`config.mk`:
```
export PLATFORM = asap7
export DESIGN_NAME = tt_um_first_asic_flat
export DESIGN_NICKNAME = d
export VERILOG_FILES = /design/src/rtl/tt_um_first_asic_if.sv /design/src/rtl/tt_um_first_asic.sv /design/src/flat_wrapper.sv
export SDC_FILE = /design/constraint.sdc
export NUM_CORES = 1
export LEC_CHECK = 0
export BUFFER_PORTS_ARGS = -buffer_cell BUFx4_ASAP7_75t_R
export CAP_MARGIN = 20
export CORE_MARGIN = 2.5
export CORE_UTILIZATION = 40
export CORNER = BC
export DETAILED_ROUTE_END_ITERATION = 10
export SLEW_MARGIN = 20
export SYNTH_ARGS = -nofsm -noshare
export SYNTH_HDL_FRONTEND = slang
export SYNTH_SLANG_ARGS = --single-unit
```
`constraint.sdc`:
```
# times in ps, capacitances in fF
create_clock -name clk -period 500 [get_ports clk]
set_input_delay 0 -clock clk [delete_from_list [all_inputs] [get_ports clk]]
set_output_delay 0 -clock clk [all_outputs]
set_load 1 [all_outputs]
```
`src/rtl/tt_um_first_asic_if.sv`:
```
// Pin bundle for the blink counter: enable, dedicated and bidirectional pins.
// master drives ena/ui_in/uio_in; slave (the design) drives uo_out/uio_*.
interface tt_um_first_asic_if;
   logic       ena;
   logic [7:0] ui_in;
   logic [7:0] uo_out;
   logic [7:0] uio_in;
   logic [7:0] uio_out;
   logic [7:0] uio_oe;

   modport master (
      output ena, ui_in, uio_in,
      input  uo_out, uio_out, uio_oe
   );

   modport slave (
      input  ena, ui_in, uio_in,
      output uo_out, uio_out, uio_oe
   );
endinterface

```
`src/rtl/tt_um_first_asic.sv`:
```
// Free-running blink counter with selectable LED tap, invert, clear, pause.
// Ports: clk, rst_n (async low), bus.slave (ena, ui_in, uo_out, uio_*).
module tt_um_first_asic #(
   parameter int CNT_WIDTH = 24
) (
   input  logic                clk,
   input  logic                rst_n,
   tt_um_first_asic_if.slave   bus
);

   logic [CNT_WIDTH-1:0] cnt;
   logic [CNT_WIDTH-1:0] tapped;
   logic                 clr;
   logic                 pause;
   logic                 led_raw;
   logic                 unused_pins;

   assign clr   = bus.ui_in[4];
   assign pause = bus.ui_in[7];

   always_ff @(posedge clk or negedge rst_n) begin
      if (!rst_n) begin
         cnt <= '0;
      end else if (clr) begin
         cnt <= '0;
      end else if (bus.ena && !pause) begin
         cnt <= cnt + CNT_WIDTH'(1);
      end
   end

   // Shifting left by the tap select moves bit (MSB - sel) into the MSB,
   // which avoids a variable bit index.
   assign tapped  = cnt << bus.ui_in[2:0];
   assign led_raw = tapped[CNT_WIDTH-1];

   assign bus.uo_out  = {cnt[CNT_WIDTH-1 -: 7], led_raw ^ bus.ui_in[3]};
   assign bus.uio_out = cnt[7:0];
   assign bus.uio_oe  = 8'hFF;

   assign unused_pins = ^{bus.uio_in, bus.ui_in[6:5]};

endmodule

```
`src/flat_wrapper.sv`:
```
// flat-port wrapper written by rule: the top's interface ports become plain ports
module tt_um_first_asic_flat 
#(
   parameter int CNT_WIDTH = 24
)
  (clk, rst_n, bus_ena, bus_ui_in, bus_uio_in, bus_uo_out, bus_uio_out, bus_uio_oe);
  tt_um_first_asic_if bus_i ();
  input  logic clk;
  input  logic rst_n;
  input wire logic [$bits(bus_i.ena)-1:0] bus_ena;
  input wire logic [$bits(bus_i.ui_in)-1:0] bus_ui_in;
  input wire logic [$bits(bus_i.uio_in)-1:0] bus_uio_in;
  output wire logic [$bits(bus_i.uo_out)-1:0] bus_uo_out;
  output wire logic [$bits(bus_i.uio_out)-1:0] bus_uio_out;
  output wire logic [$bits(bus_i.uio_oe)-1:0] bus_uio_oe;
  assign bus_i.ena = bus_ena;
  assign bus_i.ui_in = bus_ui_in;
  assign bus_i.uio_in = bus_uio_in;
  assign bus_uo_out = bus_i.uo_out;
  assign bus_uio_out = bus_i.uio_out;
  assign bus_uio_oe = bus_i.uio_oe;
  tt_um_first_asic #(.CNT_WIDTH(CNT_WIDTH)) u_core (.clk(clk), .rst_n(rst_n), .bus(bus_i));
endmodule
```
Word-level counts from Yosys, hierarchy flattened
Cells that the tools add are included.
Cells by class
  reductions and logical operators: 3
  mux-type cells: 2
  bitwise operators: 1
  $add $sub $neg: 1
  shift-type cells: 1
Operators by type and width (number)
  2-to-1 mux 24 bit: 2
  adder 24 x 1 -> 24 bit (second input constant): 1
  << shifter 24 x 3 -> 24 bit: 1
  nonzero test 2 bit: 1
  logical AND 1 bit: 1
  zero test 1 bit: 1
  XOR 1 bit: 1
Word-level totals
  output and inout port bits: 24
  input bits: 19
  logic and storage cells: 9
  bits in registers: 24

Logic depth before layout (Yosys ltp)
Gate-level depths: netlist of the first run.
  word-level depth: 4
  mapped depth: 6
  mapped depth without buffers: 5

Least setup slack after synthesis of the first run
No wires, ideal clock.
  kind: register to register
  start point: reg u_core.cnt[1]
  end point: reg u_core.cnt[14]
  path buffers: 1
  path slack: 269.9 ps
  library setup time: 14.6 ps
  clock period less this slack: 230.1 ps
  data required time: 485.4 ps
  stages on the path, launching flop included: 7
  arrival time: 215.5 ps
  path through: DFFASRHQNx1 OR4x1 OR5x1 BUFx6f OR4x1 XOR2x2 AND2x2
Between the ends
  cells in the longest elaborated chain, start to end: 3
Ends and longest elaborated chain
  from (decl): line tt_um_first_asic.sv:11  | logic [CNT_WIDTH-1:0] cnt;
  from (signal assigned): line tt_um_first_asic.sv:27  | cnt <= cnt + CNT_WIDTH'(1);
  adder 24 x 1 -> 24 bit: line tt_um_first_asic.sv:27
  2-to-1 mux 24 bit: line tt_um_first_asic.sv:26  | end else if (bus.ena && !pause) begin
  2-to-1 mux 24 bit: line tt_um_first_asic.sv:24  | end else if (clr) begin
Every way passes these cells. The select of a mux whose other input is x is not followed.
A chain may end at the register's enable or synchronous reset.

Worst setup path in the final report of the first run
  start point: reg u_core.cnt[1]
  end point: reg u_core.cnt[19]
The elaborated chain is that of the path after synthesis.

==> reports/summary.md, run 1 <==
The core region is 54.3 sq um. The most numerous cell type found on the critical path is OR5x1. After detailed routing, the number of vias per cell comes to 5.81. After clock tree synthesis, the clock-pin slew on the worst setup and hold paths is 29 ps.

The type of the worst setup path was register to register. Synthesis inferred 24 register bits. The tree built by TritonCTS fans out to 24 sinks. TritonCTS built the clock tree. The worst slew margin relative to its limit is 0.613, and the part of the power in the clock network is 0.354. In this design, the stage delay of the slowest critical-path cell is 63 ps. The clock passes through at most 2 buffers.

The setup skew after layout is 2.84 ps, and the effective utilization at floorplan is 0.415. The sequential fraction of design power was 0.476. Dividing the detail-routed wire length by the instance count gives 1.70 um. The buffer cell driving the clock tree root is BUFx2. Leaving out fill and tap cells, the most frequent cells in the layout are TIEHIx1, BUFx4, DFFASRHQNx1.

In this run the power spent charging and discharging nets is 0.0303 mW. Leaving out fill and tap cells, the most frequent cell in the layout is TIEHIx1. For the pin with the worst max-slew slack, the measured transition is 124 ps. After synthesis, the cell types taking the most area are DFFASRHQNx1, BUFx2, OR3x1. The share of the synthesized area in the top cell type is 0.404.

Kind of start point of the critical path: a register. The die is 12.5 um wide. The count of nets left with antenna violations once routing finished came out at 0. After clock tree synthesis, the flow added hold-fix buffers numbering 5. The internal portion of the total power is 0.0537 mW. Summed over all layers, the routed wires come to 442 um. After layout, the minimum clock period comes to 264 ps.

The congestion estimate from routability-driven global placement came to 0.509. The number of antenna diodes in the final layout is 0. The number of H-tree levels is 1. The register-to-register path setup slack is 236 ps.

The first-pass detailed-route iteration total is 2. The fraction of layout instances using a drive strength above 1 is 0.325, and the post-synthesis sequential area ratio is 0.404. After the first detailed-routing iteration, the DRC count stood at 37. Maximum fanout along the worst path: 14. For the global router's overall resource usage, the log shows 0.0342. The first global-routing pass estimated 693 um of wire.

After clock tree synthesis, the setup repair step added 0 buffers. The register with the most flip-flops in the layout has 24 of them. The run gives 0.969 mV as the maximum resistive drop on vdd. The slowest library cell on the worst path was OR5x1. The tools report the count of unresolved DRC violations after routing as 0. Setup repair after global routing left no endpoint under its margin. The mean instance size in the synthesized netlist works out to 0.132 sq um. For the portion of total power attributed to combinational logic, the log shows 0.169. The tightest min-delay check is of the input port to register type. For the worst setup path, the data arrival time is 290 ps. In this run the cell area of the synthesized design comes to 22.5 sq um.

The logs give 0 for the number of max-slew violations in the final report and 227 for the post-layout net count. The number of gates resized after CTS was 0. The count of unique library cells instantiated by Yosys is 22.

The total of warnings raised by yosys is 1. In this run the static leakage power is 12.9 nW. From synthesis to final layout, the design area changed by 17.1%. In this run the power density over the cells is 3180 nW/um^2.

The worst hold path was traced through 5 stages. The count of final hold-check violations was 0; the number of input and output port buffers inserted was 24. The tools report the via count of the first global-routing pass as 1423. The number of rows in the core area is 27, and the total power after layout is 0.0839 mW. In the final timing run, aggregate negative setup slack is 0 ps. Buffers inserted during clock tree synthesis total 3. The share of the clock period used by the worst path is 0.528. The largest registers in the layout are u_core.cnt x24.

The sum of net half-perimeters after detailed placement is 337 um. The register containing the most flip-flops in the final layout is u_core.cnt. From bottom edge to top edge, the die measures 12.5 um. At the worst endpoint, the required time is 526 ps. Max-cap violations in this run came to 0.

Clock latency on the worst-skew pair, taken at its later pin, is 36 ps. The I/O pin count was 43; the number of setup violations in the final report was 0. The length in cells of the worst reg-to-reg path is 5, and the achievable clock frequency is 3790 MHz.

Detailed-route via count: 1511. Capturing element type of the critical path: a register. Entering global routing, the biggest net connects 25 pins. Walking the worst path, the cells encountered are OR4x1, OR5x1, OR5x1, XNOR2x2, AND2x2. The die covers 156 sq um. The switching fraction of total power was 0.361; the post-synthesis cell count was 171. The flow ran to the end, and the final reports show no timing, DRC or antenna violations. The final global-route overflow total was 0. The cell type contributing the most total cell area after synthesis is DFFASRHQNx1.
worst max-delay path, delay by kind of cell, from the launching register on:
| kind | cells | cell delay, ps |
|---|---|---|
| and+or+nand+nor | 4 | 163 |
| xor gates and xnor gates | 1 | 25 |
| DFF | 1 | 62 |
power groups by stage:
| stage | logic (mW) | clock network, mW | registers, mW |
|---|---|---|---|
| 5_1_grt | 0.0152 | 0.0320 | 0.0400 |
| 2_1_floorplan | 0.00970 | 0 | 0.0413 |
| 6_report | 0.0142 | 0.0297 | 0.0400 |
| 3_5_place_dp | 0.0133 | 0 | 0.0413 |
| 3_3_place_gp | 0.0132 | 0 | 0.0413 |
| 4_1_cts | 0.0142 | 0.0304 | 0.0400 |
cells by family after synthesis:
logic type	share of synthesized area
xor+xnor	0.0945
flops	0.404
compound gates	0.0583
other cells	0.00194
simple gates	0.309
buf+inv	0.133
final timing paths:
path,start,endpoint
hold reg to reg,u_core.cnt[23],u_core.cnt[23]
hold / removal,bus_ui_in[4],u_core.cnt[7]
setup / recovery,u_core.cnt[1],u_core.cnt[19]
min in group asynchronous,rst_n,u_core.cnt[16]
setup reg to reg,u_core.cnt[1],u_core.cnt[19]
max in group asynchronous,rst_n,u_core.cnt[0]
final cells by class:
cell class	instances	area [sq um]
Timing Repair Buffer	29	2.81
Clock buffer	3	0.219
Inverter	20	0.875
Fill cell	310	27.9
Sequential cell	24	9.10
Tie cell	32	1.40
Tap cell	54	1.57
Multi-Input combinational cell	98	10.4
metrics by stage:
step           instances  area (sq um)  hold WS (ps)  worst slack [ps]  utilization
2_1_floorplan        202          23.9         -16.9               270            -
3_3_place_gp         252          25.8          8.74               242        0.475
3_5_place_dp         252          25.8          8.47               242        0.475
4_1_cts              260          26.4          1.28               238        0.486
5_1_grt              260          26.4          1.54               230        0.486
6_report             260          26.4          2.47               236        0.486
layer usage:
layer  routed length (um)  track usage  vias to the layer above  part of all wire
M7                      0            0                        -                 0
M6                      0            0                        0                 0
M5                     18       0.0103                        0             0.041
M4                     55       0.0174                       18              0.12
M3                    200       0.0676                       86              0.45
M2                    168       0.0710                      824              0.38
M1                      -            -                      583                 -
synth_stat cells (all sizes together):
master     number
AO21            2
INV            20
DFFASRHQN      24
AND3           10
AND2           12
NAND2          10
OR2             7
OAI21           4
OR3            15
XNOR2           6
OR5             9
TIEHI           1
NOR2            1
OA211           4
BUF            28
OA21            2
XOR2            7
OR4             8
NOR3            1
Power figures use the tool's default switching activity.
==> inputs of run 2 (changes only) <==
--- a/config.mk
+++ b/config.mk
@@ -5,6 +5,7 @@
 export SDC_FILE = /design/constraint.sdc
 export NUM_CORES = 1
 export LEC_CHECK = 0
+export ABC_AREA = 1
 export BUFFER_PORTS_ARGS = -buffer_cell BUFx4_ASAP7_75t_R
 export CAP_MARGIN = 20
 export CORE_MARGIN = 2.5
==> constraint.sdc (replaced) <==
# times in ps, capacitances in fF
create_clock -name clk -period 270 [get_ports clk]
set_input_delay 0 -clock clk [delete_from_list [all_inputs] [get_ports clk]]
set_output_delay 0 -clock clk [all_outputs]
set_load 1 [all_outputs]
==> run 2 against run 1 <==
Compared with the run above: first-iteration DRC count decreased by 46%; final area increased by 25%; worst setup slack got worse by 160 ps; wire length increased by 17%; clock-buffer cell count unchanged; final cell count increased by 27%; non-clock buffer count increased by 1; critical path type is now register to output port; largest power group unchanged.
==> reports/summary.md, run 2 <==
The flow ran to the end, and the final reports show no timing, DRC or antenna violations. The delay of the slowest cell on the worst path was 60 ps (was 63 ps); the measured slew at the worst slew-check pin was 81.6 ps (was 124 ps). The run gives 0 (unchanged) as the final global-route overflow total. The run gives 321 (was 252) as the cell total after placement. The most common cell after layout, fill and taps aside is TIEHIx1 (unchanged). Worst min-delay path startpoint: bus_ui_in[4] (unchanged). The first-pass detailed-route iteration total was 3 (was 2); the M2 capacity usage during global routing was 0.0785 (was 0.0710). The fraction of layout instances using a drive strength above 1 was 0.289 (was 0.325); the final instance area was 32.9 sq um (was 26.4 sq um). For the number of clock sinks, the log shows 24 (unchanged). The routed design could run at a clock period as short as 198 ps.

The number of buffers created by CTS came out at 3 (unchanged). For the global-route wire length before repair, the log shows 849 um (was 693 um). Post-synthesis cell count: 232 (was 171).

The tools report the minimum setup slack after placement as 94.0 ps (was 242 ps). The post-synthesis instance area is 28.9 sq um (was 22.5 sq um). Top library cells by usage in the layout, fill and taps aside: TIEHIx1, NAND2x1, INVx1 (was TIEHIx1, BUFx4, DFFASRHQNx1). Total of fill cells in the finished design: 379 (was 310). The tools report the pin count of the biggest net entering global routing as 25 (unchanged). The buffer cell driving the clock tree root was BUFx2 (unchanged). The data arrival time of the worst path is 198 ps (was 290 ps), and the number of H-tree levels is 1 (unchanged). The type of the worst setup path was register to output port (was register to register). The tools report the floorplan core area as 68.2 sq um (was 54.3 sq um).

The ratio of routed vias to standard cells was 5.52 (was 5.81); the count of unique library cells instantiated by Yosys was 25 (was 22). The mean instance size in the synthesized netlist works out to 0.124 sq um (was 0.132 sq um). The most congested layer reported by global routing was M2 (unchanged).

The M4 global-route usage was 0.0173 (was 0.0174). The number of input and output port buffers inserted came out at 24 (unchanged). The number of rows in the core area came out at 30 (was 27).

The fraction of registers with async set/reset came out at 1.00 (unchanged). The logs give 0.0359 (was 0.0342) for the global router's overall resource usage and 0 (unchanged) for the number of max-slew violations in the final report. The tools report the maximum resistive drop on vdd as 1.91 mV (was 0.969 mV). The final antenna diode count was 0 (unchanged); the standby leakage power was 15.1 nW (was 12.9 nW). The multi-input logic area came out at 16.0 sq um (was 10.4 sq um). The reported max-cap violation count was 0 (unchanged); the setup skew after layout was 4.20 ps (was 2.84 ps). The kind of start point of the critical path is a register (unchanged).

The logs give 0 (unchanged) for the number of setup violations in the final report and 0 (unchanged) for the post-CTS setup buffer count. The share of the clock period used by the worst path works out to 0.734. The slowest library cell on the worst path is DFFASRHQNx1 (was OR5x1).

Register containing the most flip-flops in the final layout: u_core.cnt (unchanged). The register-to-register path setup slack is 85 ps (was 236 ps). The post-layout net count is 290 (was 227). TritonCTS built the clock tree. Capture instance of the worst register-to-register path: u_core.cnt[14] (was u_core.cnt[19]).

The M3 track demand over resource was 0.0688 (was 0.0676). Critical Path, Cell by Cell: INVx1, NAND2x1, AO21x1, NAND2x1, NOR2x1, OAI21x1, NAND2x1, BUFx4 (was OR4x1, OR5x1, OR5x1, XNOR2x2, AND2x2). Setup repair after global routing left no endpoint under its margin.

The total of warnings raised by yosys is 1 (unchanged). The placed cell area was 32.3 sq um (was 25.8 sq um). The length in cells of the worst reg-to-reg path came out at 7 (was 5).

The count of routing violations after the opening detailed-route iteration is 20 (was 37). The run gives 1749 (was 1423) as the via count of the first global-routing pass. The growth of design area from synthesis to finish was 14.0% (was 17.1%).

The tools report the maximum root-to-sink buffer count as 2 (unchanged). The logs give 0 (unchanged) for the post-cts resize count and 330 (was 260) for the number of standard cells in the final layout excluding fillers. The run gives 519 um (was 442 um) as the total wire length after detailed routing. For the total negative slack for setup checks, the log shows 0 ps (unchanged).

Most frequently used flop master after synthesis: DFFASRHQNx1 (unchanged). The post-route worst setup slack was 71.9 ps (was 236 ps); the die outline height was 13.5 um (was 12.5 um). The share of the synthesized area in the top cell type was 0.315 (was 0.404); the I/O pin count was 43 (unchanged). Timing would allow up to 5050 MHz. The logs give 182 sq um (was 156 sq um) for the area enclosed by the die boundary and 38 ps (was 36 ps) for the clock network latency to the later pin of the worst-skew pair. The tools report the terminating pin of the worst hold path as u_core.cnt[1] (was u_core.cnt[7]). The effective utilization at floorplan is 0.423 (was 0.415), and the number of gates on the worst path with buffers counted is 8 (was 5). The run gives 0.745 (was 0.613) as the worst slew margin relative to its limit. The tools report the detailed-route via count as 1821 (was 1511). Library cell appearing most often on the critical path: NAND2x1 (was OR5x1).

The startpoint of the worst-slack reg-to-reg timing path is u_core.cnt[3] (was u_core.cnt[1]). The total power divided by cell area is 5220 nW/um^2 (was 3180 nW/um^2). The worst hold-check path type was input port to register (unchanged).

Number of flip-flops under the largest register name: 24 (unchanged). The tightest hold margin is 2.63 ps (was 2.47 ps). The chip width came out at 13.5 um (was 12.5 um).

The final weighted congestion in routability-driven placement came out at 0.508 (was 0.509). Count of final hold-check violations: 0 (unchanged). The number of nets with antenna violations after detailed routing is 0 (unchanged). Clock-pin slew of the registers on the worst-case setup and hold paths: 34 ps (was 29 ps). The cell count of the worst hold path is 4 (was 5), and the area used by sequential logic in the layout is 9.10 sq um (unchanged). The run gives 0.315 (was 0.404) as the post-synthesis sequential area ratio. The cell class contributing the biggest share of worst-path delay is flip-flops (was simple AND/OR/NAND/NOR gates). Ranking of synthesized cells by instance count: NAND2x1, INVx1, NOR2x1, DFFASRHQNx1, BUFx2 (was BUFx2, DFFASRHQNx1, INVx1, OR3x1). The sum of net half-perimeters after detailed placement is 423 um (was 337 um). The capturing element type of the critical path was an output port (was a register). Maximum fanout along the worst path: 4 (was 14). The required time reported for the critical path endpoint was 270 ps (was 526 ps).

Leading registers by flop count: u_core.cnt x24 (unchanged). The cell with the most instances after synthesis was NAND2x1 (was BUFx2). The number of hold buffers added after CTS was 5 (unchanged); the count of unresolved DRC violations after routing was 0 (unchanged). The detail-routed net length per standard cell was 1.57 um (was 1.70 um); the number of buffer and inverter instances along the worst setup path was 2 (was 0). Largest cells by area after synthesis: DFFASRHQNx1, NAND2x1, NOR2x1 (was DFFASRHQNx1, BUFx2, OR3x1). Cell type contributing the most total cell area after synthesis: DFFASRHQNx1 (unchanged).

The number of register bits inferred by synthesis is 24 (unchanged).
-- run 2: changes by cell type in the layout (fill, tap and decap cells not counted), moves of 9 or more --
cell,before,now
OAI21x1,4,17
NOR2x1,1,26
OR5x1,9,0
OR3x1,15,1
NAND2x1,10,31
NOR2x2,0,13
-- run 2: cell families (layout without fill, tap and decap cells) --
| group | count (synthesis) | count (layout) | synth area share |
|---|---|---|---|
| AOI/OAI and AO/OA | 39 | 39 | 0.157 |
| and+or+nand+nor | 110 | 110 | 0.398 |
| DFF | 24 | 24 | 0.315 |
| other | 1 | 32 | 0.00152 |
| buffers and inverters | 58 | 65 | 0.128 |
-- run 2: metrics by stage --
step / utilization / power, mW
6_report: 0.482 / 0.172
5_1_grt: 0.482 / 0.180
4_1_cts: 0.482 / 0.173
3_5_place_dp: 0.473 / 0.110
3_3_place_gp: 0.473 / 0.110
2_1_floorplan: - / 0.104
-- run 2: worst max path at each step --
| stage | start | to | slack, ps |
|---|---|---|---|
| 6_report | u_core.cnt[22] | bus_uo_out[0] | 72 |
| 5_1_grt | u_core.cnt[22] | bus_uo_out[0] | 62 |
| 4_1_cts | u_core.cnt[22] | bus_uo_out[0] | 71 |
| 3_5_place_dp | u_core.cnt[3] | u_core.cnt[14] | 94 |
| 3_3_place_gp | u_core.cnt[3] | u_core.cnt[14] | 94 |
| 2_1_floorplan | u_core.cnt[3] | u_core.cnt[14] | 105 |
-- run 2: layout make-up --
type	count	area share
multi-input combinational	149	0.487
sequential	24	0.276
timing repair buffer	30	0.0882
tap	60	0.0532
inverter	31	0.0439
tie	32	0.0425
clock buffer	3	0.00665
clock inverter	1	0.00222
-- run 2: report_power, final --
group          switching [mW]  internal (mW)  total [mW]  leakage, nW
clock network          0.0453         0.0175      0.0628        0.179
registers            0.000959         0.0732      0.0741         2.39
logic                  0.0229         0.0119      0.0348         12.6
total                  0.0692          0.103       0.172         15.1
-- run 2: worst reg2reg max path: stages (launching register included) --
cell	delay [ps]
DFFASRHQNx1	57
NOR2x1	23
NAND2x2	16
NOR2x2	16
NAND2x2	19
OR2x2	20
OAI21x1	11
NOR2x2	8
-- run 2: metal layers --
layer  wire length (um)  share of wire  vias to the layer above
M7                    0              0                        -
M6                    0              0                        0
M5                   18          0.035                        0
M4                   47          0.091                       21
M3                  236           0.45                       67
M2                  217           0.42                      992
M1                    -              -                      741
